$ cat src/rtl/alu_pipe.sv
// alu_pipe: WIDTH-bit, eight-opcode ALU with valid/ready on both sides and an iterative shift-add MUL.
// Latency: accept at edge N -> out_valid after edge N+2 (non-MUL) or N+WIDTH+2 (MUL); one op in flight.
// Backpressure: in_ready only in IDLE; the result is held in HOLD until out_ready. Optional macro ALU_SAT_EN saturates ADD/SUB.
module alu_pipe #(
  parameter int WIDTH = 8
) (
  input  logic               clk,
  input  logic               rst_n,
  input  logic               in_valid,
  output logic               in_ready,
  input  logic [WIDTH-1:0]   a,
  input  logic [WIDTH-1:0]   b,
  input  logic [2:0]         opcode,
  output logic               out_valid,
  input  logic               out_ready,
  output logic [2*WIDTH-1:0] result,
  output logic               zero,
  output logic               carry
);

  localparam int SHW = $clog2(WIDTH);
  localparam int CW  = $clog2(WIDTH + 1);

  // Counter value after the last partial-product step; that cycle writes the product back.
  localparam logic [CW-1:0] MUL_WB = CW'(WIDTH);

  localparam logic [1:0] IDLE = 2'd0;
  localparam logic [1:0] EXEC = 2'd1;
  localparam logic [1:0] MUL  = 2'd2;
  localparam logic [1:0] HOLD = 2'd3;

  localparam logic [2:0] OP_ADD = 3'd0;
  localparam logic [2:0] OP_MUL = 3'd1;
  localparam logic [2:0] OP_SUB = 3'd2;
  localparam logic [2:0] OP_AND = 3'd3;
  localparam logic [2:0] OP_OR  = 3'd4;
  localparam logic [2:0] OP_XOR = 3'd5;
  localparam logic [2:0] OP_SHL = 3'd6;
  localparam logic [2:0] OP_SHR = 3'd7;

  logic [1:0]         state;
  logic [WIDTH-1:0]   a_r;
  logic [WIDTH-1:0]   b_r;
  logic [2:0]         op_r;

  logic [CW-1:0]      cnt;
  logic [2*WIDTH-1:0] acc;
  logic [2*WIDTH-1:0] acc_nxt;
  logic [2*WIDTH-1:0] mcand;
  logic [WIDTH-1:0]   mplier;

  logic [WIDTH:0]     sum;
  logic [WIDTH-1:0]   diff;
  logic               borrow;
  logic [2*WIDTH-1:0] a_ext;
  logic [2*WIDTH-1:0] alu_res;
  logic               alu_carry;

  logic               accept;
  logic               mul_wb;

  assign in_ready = (state == IDLE);
  assign accept   = in_valid && (state == IDLE);
  assign mul_wb   = (state == MUL) && (cnt == MUL_WB);
  assign acc_nxt  = acc + (mplier[0] ? mcand : '0);

  // Single-cycle datapath for every opcode except MUL, working on the captured operands.
  always_comb begin
    sum       = {1'b0, a_r} + {1'b0, b_r};
    diff      = a_r - b_r;
    borrow    = (a_r < b_r);
    a_ext     = {{WIDTH{1'b0}}, a_r};
    alu_res   = '0;
    alu_carry = 1'b0;
    case (op_r)
      OP_ADD: begin
        alu_carry = sum[WIDTH];
`ifdef ALU_SAT_EN
        alu_res = sum[WIDTH] ? {{WIDTH{1'b0}}, {WIDTH{1'b1}}}
                             : {{WIDTH{1'b0}}, sum[WIDTH-1:0]};
`else
        alu_res = {{(WIDTH-1){1'b0}}, sum};
`endif
      end
      OP_SUB: begin
        alu_carry = borrow;
`ifdef ALU_SAT_EN
        alu_res = borrow ? '0 : {{WIDTH{1'b0}}, diff};
`else
        alu_res = {{WIDTH{1'b0}}, diff};
`endif
      end
      OP_AND:  alu_res = {{WIDTH{1'b0}}, a_r & b_r};
      OP_OR:   alu_res = {{WIDTH{1'b0}}, a_r | b_r};
      OP_XOR:  alu_res = {{WIDTH{1'b0}}, a_r ^ b_r};
      // Shifts use only the low SHW bits of b; SHL keeps bits shifted past WIDTH.
      OP_SHL:  alu_res = a_ext << b_r[SHW-1:0];
      OP_SHR:  alu_res = a_ext >> b_r[SHW-1:0];
      // MUL never reaches EXEC; its result comes from the shift-add unit.
      OP_MUL:  alu_res = '0;
      default: alu_res = '0;
    endcase
  end

  // Control FSM and operand capture; an accept latches a, b and opcode.
  always_ff @(posedge clk or negedge rst_n) begin
    if (!rst_n) begin
      state <= IDLE;
      a_r   <= '0;
      b_r   <= '0;
      op_r  <= '0;
    end else begin
      case (state)
        IDLE: begin
          if (in_valid) begin
            a_r   <= a;
            b_r   <= b;
            op_r  <= opcode;
            state <= (opcode == OP_MUL) ? MUL : EXEC;
          end
        end
        EXEC: state <= HOLD;
        MUL:  if (cnt == MUL_WB) state <= HOLD;
        HOLD: if (out_valid && out_ready) state <= IDLE;
        default: state <= IDLE;
      endcase
    end
  end

  // Shift-add multiplier: WIDTH add/shift steps (cnt 0..WIDTH-1), then one writeback cycle.
  always_ff @(posedge clk or negedge rst_n) begin
    if (!rst_n) begin
      cnt    <= '0;
      acc    <= '0;
      mcand  <= '0;
      mplier <= '0;
    end else if (accept) begin
      cnt    <= '0;
      acc    <= '0;
      mcand  <= {{WIDTH{1'b0}}, a};
      mplier <= b;
    end else if ((state == MUL) && (cnt != MUL_WB)) begin
      acc    <= acc_nxt;
      mcand  <= mcand << 1;
      mplier <= mplier >> 1;
      cnt    <= cnt + 1'b1;
    end
  end

  // Result/flag registers and out_valid: loaded when the op completes, presented one cycle later, held until taken.
  always_ff @(posedge clk or negedge rst_n) begin
    if (!rst_n) begin
      result    <= '0;
      zero      <= 1'b0;
      carry     <= 1'b0;
      out_valid <= 1'b0;
    end else begin
      if (state == EXEC) begin
        result <= alu_res;
        zero   <= ~|alu_res;
        carry  <= alu_carry;
      end else if (mul_wb) begin
        result <= acc;
        zero   <= ~|acc;
        carry  <= 1'b0;
      end
      if (state == HOLD) begin
        out_valid <= ~(out_valid & out_ready);
      end
    end
  end

endmodule
$ cat config.mk
export PLATFORM = ihp-sg13g2
export DESIGN_NAME = alu_pipe
export DESIGN_NICKNAME = d
export VERILOG_FILES = /design/src/rtl/alu_pipe.sv
export SDC_FILE = /design/constraint.sdc
export NUM_CORES = 1
export LEC_CHECK = 0
export ABC_AREA = 1
export CORE_ASPECT_RATIO = 0.7
export CORE_UTILIZATION = 62
export CTS_BUF_LIST = sg13g2_buf_4
export DETAILED_ROUTE_END_ITERATION = 8
export DONT_BUFFER_PORTS = 1
export GPL_ROUTABILITY_DRIVEN = 0
export PLACE_DENSITY = 0.8
export SLEW_MARGIN = 20
export SYNTH_ARGS = -nofsm -noshare
export SYNTH_HDL_FRONTEND = slang
export SYNTH_SLANG_ARGS = --single-unit
$ cat constraint.sdc
create_clock -name clk -period 2.6 [get_ports clk]
set_clock_uncertainty 0.2 [all_clocks]
set_input_delay 0.26 -clock clk [delete_from_list [all_inputs] [get_ports clk]]
set_output_delay 0.26 -clock clk [all_outputs]
set_load 0.05 [all_outputs]
Yosys cells after proc, flatten, opt, wreduce, memory -nomap -nowiden
Cells that the tools add are included.
Word-level totals
  register bits after elaboration: 84
  latch bits: 0
  RAM bits: 0
  memory bits (read-only): 0
  input bits: 23
  memories: 0
Cells by class
  add/subtract/negate cells: 4
  multipliers: 0
  div/mod/pow operators: 0
  order comparisons: 1
  equal/unequal tests: 16
  shift operators: 2
  multiplexer cells: 22
  bitwise operators: 5
  reduce and logical (&&, ||, !) cells: 14
Operators with widths (count)
  one-hot mux 16 bit (8 select lines): 1
  2-to-1 mux 16 bit: 7
  OR reduction 16 bit: 2
  adder 16 bit: 1
  2-to-1 mux 8 bit: 2
  left shift 8 x 3 -> 16 bit: 1
  right shift 8 x 3 -> 16 bit: 1
  == test 3 bit, second input constant: 4
  adder 8 x 8 -> 9 bit: 1
  AND 8 bit: 1
  less-than comparator 8 bit: 1
  2-to-1 mux 2 bit: 4
  2-to-1 mux 4 bit: 2
  bitwise OR 8 bit: 1
  one-hot mux 2 bit (4 select lines): 1
  subtractor 8 bit: 1
  bitwise XOR 8 bit: 1
  == test 3 x 1 -> 1 bit, second input constant: 2
  == test 3 x 2 -> 1 bit, second input constant: 2
  != test 2 bit, second input constant: 3
  adder 4 x 1 -> 4 bit, second input constant: 1
  == test 2 bit, second input constant: 2
  == test 4 bit, second input constant: 1
  logical AND 1 bit: 4
  other kinds (12): 17

Depth between registers and ports, before layout
Gate-level depths: netlist (run 1).
  depth in word-level cells: 5
  mapped depth: 22

Worst setup path before layout (run 1)
Ideal clock, no wire load.
  kind: reg2reg
  start: reg mplier[0]
  end: reg acc[14]
  setup time: 117 ps
  arrival time: 1627 ps
  slack: 657 ps
  cell stages (with the launch flop): 22
  path buffers: 1
  clock period less this slack: 1943 ps
  cells stage by stage: dfrbpq_1 > buf_16 > nand3_1 > o21ai_1 > nand2_2 > nand2_2 > nand2_2 > nand3_1 > nand2_2 > nand2_2 > nand3_1 > nand2_2 > nand3_1 > nand2_2 > nand3_1 > nand2_2 > nand3_1 > nand2_2 > nand2_2 > nand2_2 > nand3_1 > nand2_1
Between the ends
  cells in the longest elaborated chain, start to end: 4
RTL lines
  from (decl): RTL line 50  | logic [WIDTH-1:0] mplier;
  from (signal assigned): RTL line 145  | mplier <= mplier >> 1;
  2-to-1 mux 16 bit: RTL line 65  | assign acc_nxt = acc + (mplier[0] ? mcand : '0);
  adder 16 bit: RTL line 65
  2-to-1 mux 16 bit: RTL line 142  | end else if ((state == MUL) && (cnt != MUL_WB)) begin
  2-to-1 mux 16 bit: RTL line 137  | end else if (accept) begin
  to (signal assigned): RTL line 143  | acc <= acc_nxt;
  to (decl): RTL line 47  | logic [2*WIDTH-1:0] acc;
Every way passes these cells. The select of a mux whose other input is x is not followed.
A chain may end at the register's enable or synchronous reset.

Worst setup path after layout (run 1)
Same ends and word-level chain as after synthesis.

==> impl.org, run 1 <==
** Flow run
- The tool flagged a number of max-cap violations equal to 0.

** Clock tree
- Number of post-CTS setup repair buffers :: 0
- Post-CTS repair changed the size of 0 cells.
- Number of sinks driven by the clock tree :: 84
- TritonCTS built the clock tree.
- In this run, CTS created clock tree buffers numbering 17.
- At the later pin of the worst-skew pair, clock insertion delay measures approximately 0.3 ns.
- The clock tree synthesis step divided the H-tree into 4 levels.
- Hold-fix buffer count after cts :: 21
- Max Root-Sink Buffers :: 2
- After clock tree synthesis, the clock-pin slew on the worst setup and hold paths is around 0.05 ns.
- Root cell of the clock tree :: sg13g2_buf_4

** Worst setup path
- The worst setup path is captured at a flip-flop.
- By startpoint and endpoint, the worst setup path is classified as flip-flop to flip-flop.
- Register-to-register path setup slack :: roughly 0.29 ns
- The worst setup path is launched from a flip-flop.
- The worst register-to-register path ends at acc[14].
- Of all nets on the critical path, the largest fanout is 8.
- The number of cells on the worst reg-to-reg path is 20.
- In this run the critical register-to-register path is launched from mplier[0].
- Arr. time, crit path :: 2.29 ns
- Required arrival time at the worst endpoint :: ~2.6 ns

** Synthesis
- Cell types with the largest area share after synthesis :: sg13g2_dfrbpq_1, sg13g2_nand2_1, sg13g2_o21ai_1, sg13g2_nand3_1, sg13g2_nor2_1
- The commonest cells after synthesis are sg13g2_nand2_1, sg13g2_inv_1, sg13g2_o21ai_1, sg13g2_nand3_1, sg13g2_dfrbpq_1.
- Summing every instance area after synthesis gives 0.00979 mm^2.
- The most used flip-flop cell after synthesis is sg13g2_dfrbpq_1.
- After technology mapping, the gate count stands at 750.
- The largest total area in the synthesized netlist belongs to sg13g2_dfrbpq_1.
- Cell variety after synth :: 32
- Counting every net in the synthesized netlist gives between 700 and 800.
- Portion of synthesized cell area occupied by the leading cell type :: 0.420
- A synthesized cell averages between 10 and 15 um^2.
- Register area share after synthesis :: 0.420
- Flip-flop and latch count after synthesis :: between 80 and 90
- For this run, the number of Yosys warnings is 1.
- Yosys instantiated no cell more often than sg13g2_nand2_1.

** Timing
- The number of hold violations in the final report was 0.
- The routed design could run at a clock period as short as between 2 and 2.5 ns.
- The max-fanout violation count came to 2.
- The final count of pins violating max slew is 0.
- Number of failing setup endpoints in the final timing report :: 0
- RSZ-0062 raised after global routing :: false
- Relative slew slack :: 0.838
- After layout, the worst setup slack is 0.289 ns.
- For this run, the top clock speed supported by timing is approximately 430 MHz.
- For the pin with the worst max-slew slack, the measured transition is roughly 0.41 ns.
- Dividing the final minimum period by the clock period gives 0.889.
- Setup tns final :: 0 ns

** Layout
- Cell Count, Final, Fillers Out :: approximately 810
- The multi-input combinational cells in the finished layout cover a total of about 0.0048 mm^2.
- The repair_antennas step left the layout with diodes totalling 0.
- Across the whole layout, storage elements account for between 0.004 and 0.005 mm^2.
- After the last flow step, the layout net total stands at approximately 800.
- In the final layout, the share of cells above drive strength 1 is 0.0545.
- Fill cells in the final layout number 760.
- Compared with the post-synthesis result, the final layout area differs by 6.50%.
- Utilization after layout :: 0.682
- With fillers left out, the area of the finished cells amounts to roughly 0.010 mm^2.

** Drt
- Once detail routing completed, the nets flagged for antenna violations numbered 0.
- First-pass iteration count of the detailed router :: 5
- The detailed router finished its first iteration with approximately 480 violations.
- Routed wire length :: 21100 um
- Dividing the detail-routed via count by the number of cells gives 6.61.
- Remaining design rule violation count :: 0
- For this block, the via count after detailed routing is ~5300.
- DR WL/cell :: roughly 26 um

** Die
- Vertical die dimension :: around 140 um
- The floorplan step defined a die boundary enclosing ~0.026 mm^2.
- The initial utilization of the core area, before any placement, comes to 0.641.
- The core region is 0.0153 mm^2.
- For this design the top-level I/O count stands at 43.
- For this floorplan the total number of well-tap instances is 0.
- Cell row count :: 27
- The floorplan step set the die width to about 190 um.

** Placed design
- Number of buffers inserted by port buffering :: 0
- After detailed placement, the design holds a cell count of 755.
- Area after detailed placement :: just under 0.01 mm^2
- Detailed placement ended at an HPWL of 16600 um.
- At the placement stage, the worst setup path has a slack of around 0.37 ns.

** Global routing
- The number of antenna violations at the first check in global routing is 0.
- The first global-routing pass estimated 33500 um of wire.
- For this run the aggregate overflow at the end of global routing stands at 0.
- Maximum number of pins on one net before global-route repair :: 85
- Vias in the first global route :: between 5000 and 6000
- Global routing usage summed across all routing layers :: 0.112

** Run status
- Violated checks :: fanout limit
- The run finished, with violations left.

** Power
- Power spread over the standard cell area amounts to between 500 and 600 mW/mm^2.
- In this run the static leakage power is approximately 360 nW.
- The worst-case IR drop observed on VDD is ~12000 uV.

** Hold path
- The min-delay analysis places its worst path in the category primary input to async pin.
flip-flops by register name (all words and copies together), names as in the netlist:
register / cells
zero: 1
op_r: 3
mplier: 8
mcand: 16
state: 2
b_r: 8
acc: 16
result: 16
a_r: 8
cnt: 4
out_valid: 1
carry: 1
layout make-up:
cell class | count | share of cell area
clock inverters | 12 | 0.00626
repair buffers | 62 | 0.0668
inverters | 94 | 0.0510
clock buffers | 17 | 0.0237
multi-input cells | 539 | 0.458
flip-flops and latches | 84 | 0.395
stage by stage:
step                      total power [mW]  hold slack (ns)
after floorplan                       4.67           0.0631
after global placement                5.14           0.0729
after detailed placement              5.22           0.0826
after CTS                             5.80           -0.117
after global routing                  6.26          0.00820
final                                 5.89           0.0394
layer usage:
layer	vias up	global-route usage	routed length [um]	share of wire
Metal1	2679	-	-	-
Metal2	2469	0.235	8910	0.42
Metal5	-	0.00165	103	0.0049
Metal4	6	0.00156	865	0.041
Metal3	183	0.209	11200	0.53
worst max path at each step:
| stage | from | to | slack [ns] | cells past startpoint |
|---|---|---|---|---|
| global route | mplier[0] | acc[14] | 0.14 | 20 |
| finish | mplier[0] | acc[14] | 0.29 | 20 |
| floorplan | mplier[0] | acc[14] | 0.66 | 21 |
| CTS | mplier[0] | acc[14] | 0.35 | 20 |
| global placement | mplier[0] | acc[15] | 0.52 | 19 |
| detailed placement | mplier[0] | acc[14] | 0.37 | 20 |
cells in the final DEF (no fill, tap or decap), types with 2 or more instances in the layout:
| master | instances |
|---|---|
| sg13g2_o21ai_1 | 90 |
| sg13g2_nand2_2 | 21 |
| sg13g2_nand3_1 | 89 |
| sg13g2_nand4_1 | 7 |
| sg13g2_a22oi_1 | 16 |
| sg13g2_buf_1 | 38 |
| sg13g2_nand3b_1 | 9 |
| sg13g2_xnor2_1 | 2 |
| sg13g2_inv_1 | 103 |
| sg13g2_nand2b_1 | 11 |
| sg13g2_dlygate4sd3_1 | 23 |
| sg13g2_nor4_1 | 10 |
| sg13g2_a221oi_1 | 2 |
| sg13g2_buf_4 | 17 |
| sg13g2_nor3_1 | 25 |
| sg13g2_a21o_1 | 9 |
| sg13g2_a21oi_1 | 46 |
| sg13g2_dfrbpq_1 | 84 |
| sg13g2_and2_1 | 2 |
| sg13g2_nand2_1 | 114 |
| sg13g2_nor2_1 | 69 |
| sg13g2_nor2b_1 | 11 |
| sg13g2_mux2_1 | 2 |
kinds of logic (layout without fill, tap and decap cells):
kind of cell           count (synthesis)  count (layout)  synth area share
flip-flops                            84              84             0.420
AND/OR/NAND/NOR                      372             372             0.323
XOR/XNOR                               2               2           0.00296
multiplexers                           2               2           0.00371
buffers and inverters                127             185            0.0923
AO/OA/AOI/OAI                        163             163             0.158
critical path, stage by stage (launching register included):
cell             delay (ns)
sg13g2_dfrbpq_1        0.27
sg13g2_buf_1           0.23
sg13g2_buf_1           0.17
sg13g2_a21oi_1         0.10
sg13g2_nor2b_2         0.08
sg13g2_nand2_2         0.08
sg13g2_nand3_1         0.07
sg13g2_nand2_2         0.08
sg13g2_nand2_2         0.04
sg13g2_nand3_1         0.13
sg13g2_nand2_2         0.06
sg13g2_nand3_1         0.11
sg13g2_nand2_2         0.06
sg13g2_nand3_1         0.11
sg13g2_nand2_2         0.05
sg13g2_nand3_1         0.11
sg13g2_nand2_2         0.06
sg13g2_nand2_2         0.05
sg13g2_nand2_2         0.03
sg13g2_nand3_1         0.06
sg13g2_nand2_1         0.04
where the power goes:
| group | total (mW) | internal [mW] | switching [mW] |
|---|---|---|---|
| clock | 0.558 | 0.252 | 0.305 |
| combinational | 2.34 | 0.776 | 1.57 |
| sequential | 2.99 | 2.49 | 0.500 |
No activity file was read; power rests on OpenSTA's default activity.
==> inputs of run 2 (changes only) <==
RECOVER_POWER = 50   (was not set)
==> run 2 against run 1 <==
  * First-iteration DRC count is 5.8% lower
  * Non-clock buffer count stayed put
  * Cell count is the same
  * Sequential share of layout area grew 0.14 points
  * Critical path type unchanged
  * The flow still finishes with violations (fanout limit)
==> impl.org, run 2 (same netlist as run 1, synthesis figures left out) <==
** Run status
- Outcome :: complete, but fails checks
- Violated checks :: fanout limit

** Clock tree
- Max Root-Sink Buffers :: 2
- The H-tree generated during clock tree synthesis spans 4 levels.
- Number of sinks driven by the clock tree :: 84
- Total clock buffers created by CTS :: 17
- TritonCTS built the clock tree.
- Clock slew at reported path FFs :: 0.05 ns
- Number of post-CTS setup repair buffers :: 0
- The clock reaches the later pin of the worst-skew pair after around 0.29 ns.
- In this run the clock root is driven by a sg13g2_buf_4.

** Drt
- The detail route stage leaves a number of antenna-violating nets equal to 0.
- Routed wire length :: roughly 21000 um
- DR vias :: 5354
- After detailed routing, the average wire length per cell comes to about 26 um.
- Vias per inst :: between 6 and 7
- Remaining design rule violation count :: 0
- Detailed router's first-iteration violation count :: 451
- The first detailed-routing pass ran for 5 iterations.

** Global routing
- Entering global routing, the biggest net connects 85 pins.
- Global route hottest layer :: Metal2
- Global-route Metal3 utilization :: 0.209
- Vias in the first global route :: ~5400
- Global routing Metal2 resource utilization :: 0.235
- The number of antenna violations at the first check in global routing was 0.
- After global routing the overflow that remains totals 0.
- Metal4 layer usage reported by global route :: 0.00156
- Wire length of the first global-routing pass :: around 34000 um
- Global routing usage summed across all routing layers :: 0.112

** Worst setup path
- The worst register-to-register path ends at acc[14].
- Arr. time, crit path :: between 2 and 2.5 ns
- Startpoint of the most critical register-to-register path :: mplier[0]
- The worst setup path is launched from a flip-flop.
- Required arrival time at the worst endpoint :: 2.58 ns
- Register-to-register path setup slack :: between 0.2 and 0.3 ns
- The critical path in this run is classified as flip-flop to flip-flop.
- Max FO, Critical Path :: 8
- For the worst flop-to-flop path, the logic depth is 20.
- Capturing element type of the critical path :: flip-flop

** Timing
- Timing-limited maximum frequency :: about 430 MHz
- RSZ-0062 raised after global routing :: false
- Of the available clock period, the critical path in the final layout requires 0.886.
- Slew @ Worst Pin :: around 1.1 ns
- Summed over all failing endpoints, the final setup total negative slack is 0 ns.
- The worst path needs between 2 and 2.5 ns of the cycle, external delays included.
- The final count of pins violating max slew was 0.
- Final hold analysis gives a worst-case slack of between 0.07 and 0.08 ns.
- Max-fanout violation count :: 2
- Number of failing setup endpoints in the final timing report :: 0
- Headroom to the max-slew limit came out at 0.545.
- The number of hold violations in the final report was 0.

** Die
- From left edge to right edge, the die measures 185 um.
- The die is roughly 140 um tall.
- Core footprint :: 0.0153 mm^2
- Cell row count :: 27
- Well tap count :: 0
- Initial Utilization :: 0.641
- Boundary Pins :: 43
- Die ar. :: 0.0260 mm^2

** Layout
- Number of diodes :: 0
- Compared with the post-synthesis result, the final layout area differs by 6.13%.
- Utilization after layout :: 0.680
- Of the cells placed in the final design, the portion with a size suffix greater than 1 is 0.0545.
- Most common library cell in the layout ignoring fill and taps :: sg13g2_nand2_1
- Leaving out fill and tap cells, the most frequent cells in the layout are sg13g2_nand2_1, sg13g2_inv_1, sg13g2_o21ai_1.
- Layout Nets :: approximately 820
- Biggest regs :: acc: 16 flops, mcand: 16 flops, result: 16 flops
- For this run, the number of standard cells in the final layout without fillers is 808.

** Hold path
- The startpoint identified for the worst hold timing path is in_valid.
- HP Class :: primary input to flip-flop
- Cell count of the worst hold path :: 4
- The path with the worst hold slack has its endpoint at a_r[4].

** Power
- The design draws about 5.9 mW.
- For this design the static power due to leakage is 357 nW.
- Peak supply drop :: ~12000 uV
- Power spread over the standard cell area amounts to 566 mW/mm^2.

** Placed design
- Detailed Place HPWL :: 16600 um
- The number of placed instances, taps included, is approximately 760.
- Input and output buffers added on the ports amount to 0.

** Flow run
- The tool flagged a number of max-cap violations equal to 0.
run 2: final cells by class:
class / count / area, um^2
Fill cell: 764 / 4890
Multi-Input combinational cell: 539 / 4780
Sequential cell: 84 / 4120
Timing Repair Buffer: 62 / 660
Inverter: 94 / 532
Clock buffer: 17 / 247
Clock inverter: 12 / 65.3
run 2: repair_timing:
item | in CTS | in global routing
setup endpoints to repair | 0 | 0
hold buffers | 21 | 3
endpoints found under the hold margin | 122 | 85
resized for setup | 0 | 0
run 2: worst max path at each step:
stage | start | end | depth (start not counted) | slack, ns
after floorplan | mplier[0] | acc[14] | 21 | 0.66
after global placement | mplier[0] | acc[15] | 19 | 0.52
after detailed placement | mplier[0] | acc[14] | 20 | 0.37
after CTS | mplier[0] | acc[14] | 20 | 0.35
after global routing | mplier[0] | acc[14] | 20 | 0.14
final | mplier[0] | acc[14] | 20 | 0.30
run 2: critical path, cell delays in order, from the launching register on:
cell and delay, ns:
sg13g2_dfrbpq_1 0.27, sg13g2_buf_1 0.23, sg13g2_buf_1 0.17, sg13g2_a21oi_1 0.10, sg13g2_nor2b_2 0.08, sg13g2_nand2_2 0.08
sg13g2_nand3_1 0.07, sg13g2_nand2_2 0.08, sg13g2_nand2_2 0.04, sg13g2_nand3_1 0.11, sg13g2_nand2_2 0.06, sg13g2_nand3_1 0.11
sg13g2_nand2_2 0.06, sg13g2_nand3_1 0.11, sg13g2_nand2_2 0.05, sg13g2_nand3_1 0.11, sg13g2_nand2_2 0.06, sg13g2_nand2_2 0.05
sg13g2_nand2_2 0.03, sg13g2_nand3_1 0.06, sg13g2_nand2_1 0.04
run 2: where the power goes:
| part | switching, mW | total (mW) | internal [mW] |
|---|---|---|---|
| registers | 0.503 | 2.99 | 2.49 |
| clock network | 0.304 | 0.556 | 0.252 |
| logic | 1.56 | 2.34 | 0.773 |
run 2: per-stage QoR:
stage | setup slack, ns | area (um^2)
global placement | 0.516 | 9700
global route | 0.136 | 10400
detailed placement | 0.366 | 9700
floorplan | 0.657 | 9790
finish | 0.295 | 10400
CTS | 0.352 | 10400
run 2: layer usage:
layer / wire [um] / vias up
Metal1: - / 2678
Metal2: 8830 / 2460
Metal3: 11100 / 197
Metal4: 981 / 19
Metal5: 192 / -
==> inputs of run 3 (changes only) <==
MAX_ROUTING_LAYER = Metal4   (was not set)
==> run 3 against run 2 <==
  * The run still ends with fanout limit unresolved
  * Utilization unchanged
  * First-iteration DRC count grew 18%
  * Largest power group unchanged
  * Die area stayed put
  * Critical path type unchanged
  * Worst hold slack got worse by 0.0029 ns
  * Final area unchanged
  * Global-route usage up 4.3 points
==> impl.org, run 3 (same netlist as run 1, synthesis figures left out) <==
** Run status
- The flow ran to the end, but the final reports show violations.
- The checks that failed: fanout limit.

** Worst setup path
- Most repeated library cell on the critical path :: sg13g2_nand2_2
- Number of cells traversed by the worst register-to-register path :: 20
- End point of the critical path :: acc[14]
- Arr. time, crit path :: 2.29 ns
- By startpoint and endpoint, the worst setup path is classified as flip-flop to flip-flop.
- Category of the worst setup path launch point :: flip-flop
- Capturing element type of the critical path :: flip-flop
- The worst register-to-register path begins at mplier[0].
- Cell-by-cell listing of the critical path :: buf_1 -> buf_1 -> a21oi_1 -> nor2b_2 -> nand2_2 -> nand3_1 -> nand2_2 -> nand2_2 -> nand3_1 -> nand2_2 -> nand3_1 -> nand2_2 -> nand3_1 -> nand2_2 -> nand3_1 -> nand2_2 -> nand2_2 -> nand2_2 -> nand3_1 -> nand2_1
- Slowest stage cell, crit path :: sg13g2_dfrbpq_1
- In this run the worst path has a maximum fanout of 8.
- Register-to-register path setup slack :: roughly 0.29 ns
- Maximum cell stage delay along the critical path :: 0.28 ns
- The most critical setup path has its startpoint at mplier[0].
- Required arrival time at the worst endpoint :: around 2.6 ns
- Terminus of the critical flop-to-flop path :: acc[14]

** Placed design
- After legalization and detailed placement, the total HPWL measured 16600 um.
- At the placement stage, the worst setup path has a slack of 0.366 ns.
- Once placement finished, the instance area stood at ~0.0097 mm^2.
- Input and output buffers added on the ports amount to 0.

** Clock tree
- Clock tree from TritonCTS :: built
- Total clock buffers created by CTS :: 17
- Skew-Pair Late Insertion Delay :: 0.30 ns
- Number of post-CTS setup repair buffers :: 0
- Max Root-Sink Buffers :: 2
- CTS placed an instance of sg13g2_buf_4 at the clock tree root.
- After clock tree synthesis, the clock-pin slew on the worst setup and hold paths is about 0.050 ns.
- Max H-tree Level :: 4
- Counting every sink on the clock net gives between 80 and 90.

** Drt
- The detail route stage leaves a number of antenna-violating nets equal to 0.
- Routed wire length :: 21100 um
- After detailed routing, the number of vias per cell comes to about 6.6.
- Dividing the detail-routed wire length by the instance count gives approximately 26 um.
- Remaining design rule violation count :: 0
- For this block, the initial DRC count from the detailed router was ~530.
- DR WL Metal4 :: ~890 um
- For this block, wires on Metal2 add up to 8930 um.
- DR vias :: 5343
- Wire length on Metal3 :: around 11000 um
- The first TritonRoute pass finished after 5 iterations.

** Timing
- Setup slack on the critical path of the routed design comes to 0.289 ns.
- Number of failing setup endpoints in the final timing report :: 0
- For the final routed database, the setup TNS stands at 0 ns.
- Headroom to the max-slew limit came out at 0.540.
- Fin. Hold Viols :: 0
- RSZ-0062 raised after global routing :: false
- Dividing the final minimum period by the clock period gives 0.889.
- Final-layout worst hold slack :: 0.0726 ns
- Based on the critical path, the design can be clocked at up to 433 MHz.
- Final number of max-transition violations :: 0
- Shortest period the worst path allows :: 2.31 ns
- The max-fanout violation count was 2.
- Slew @ Worst Pin :: 1.15 ns

** Power
- For this design the static power due to leakage is between 300 and 400 nW.
- Net load switching power :: approximately 2.4 mW
- Peak supply drop :: roughly 12000 uV
- Power spread over the standard cell area amounts to 566 mW/mm^2.
- Of the total power, the share spent switching nets is 0.403.
- The internal portion of the total power is approximately 3.5 mW.
- Share of total power in combinational logic :: 0.397
- Sequential share of power :: 0.509
- Of the total power, the clock network draws 0.094.

** Layout
- Number of diodes :: 0
- Biggest regs :: acc: 16 flops, mcand: 16 flops, result: 16 flops
- Leaving out fill and tap cells, the most frequent cells in the layout are sg13g2_nand2_1, sg13g2_inv_1, sg13g2_o21ai_1.
- Of the cells placed in the final design, the portion with a size suffix greater than 1 is 0.0545.
- Final design instance area without fill :: just over 0.01 mm^2
- Layout overhead on the synthesized area :: 6.13%
- The final layout contains 821 nets.
- Fill cells in the final layout number ~760.
- Most common library cell in the layout ignoring fill and taps :: sg13g2_nand2_1

** Die
- The die is roughly 190 um wide.
- Boundary Pins :: 43
- Core footprint :: around 0.015 mm^2
- The initial utilization of the core area, before any placement, comes to 0.641.
- Die ar. :: approximately 0.026 mm^2
- Cell row count :: 27
- The design received a total of 0 well taps at floorplan.
- The die is 140 um tall.

** Global routing
- Global routing Metal2 resource utilization :: 0.235
- The layer flagged by global routing as most heavily used is Metal2.
- Number of antenna violations at the first check in global routing :: 0
- The total overflow left after global routing is 0.
- Global routing usage summed across all routing layers :: 0.154
- Metal4 layer usage reported by global route :: 0.00139
- Vias in the first global route :: 5356
- Wire length of the first global-routing pass :: 33500 um
- Entering global routing, the biggest net connects 85 pins.
- Global-route Metal3 utilization :: 0.210

** Hold path
- The worst hold path belongs to the class primary input to flip-flop.
- Cell count of the worst hold path :: 4

** Flow run
- Count of max-cap constraint violations :: 0
-- run 3: worst min path at each step --
stage,from,to,slack [ns]
floorplan,cnt[3],cnt[3],0.06
global placement,cnt[2],cnt[2],0.07
detailed placement,mcand[13],mcand[14],0.08
CTS,rst_n,cnt[1],-0.12
global route,opcode[1],state[0],0.05
finish,in_valid,a_r[4],0.07
-- run 3: final cells by class --
type	instances	area, um^2	share of cell area
Inverter	94	532	0.0511
Sequential cell	84	4120	0.396
Multi-Input combinational cell	539	4780	0.459
Clock inverter	12	65.3	0.00628
Timing Repair Buffer	62	660	0.0635
Clock buffer	17	247	0.0237
-- run 3: timing repair --
| item | CTS | global route |
|---|---|---|
| gates resized for setup | 0 | 0 |
| endpoints found under the hold margin | 122 | 85 |
| hold buffers | 21 | 3 |
-- run 3: power groups by stage --
stage / clock network (mW) / registers (mW) / logic (mW)
floorplan: 0 / 2.87 / 1.80
global placement: 0 / 3.00 / 2.14
detailed placement: 0 / 3.01 / 2.21
CTS: 0.565 / 2.99 / 2.24
global route: 0.617 / 3.04 / 2.60
finish: 0.556 / 3.00 / 2.33
-- run 3: per-layer routing --
layer,share of wire,vias to the layer above
Metal1,-,2674
Metal2,0.42,2486
Metal3,0.53,183
Metal4,0.042,0
Metal5,0,-
-- run 3: worst max-delay path, delay by kind of cell (launching register included) --
kind                   cells  cell delay, ns
buffers and inverters      2            0.40
DFF                        1            0.28
AOI/OAI and AO/OA          1            0.10
and+or+nand+nor           17            1.22
-- run 3: metrics by stage --
step           total power [mW]   util  instances
2_1_floorplan              4.67      -        750
3_3_place_gp               5.14  0.634        755
3_5_place_dp               5.22  0.634        755
4_1_cts                    5.80  0.677        805
5_1_grt                    6.26  0.680        808
6_report                   5.89  0.680        808
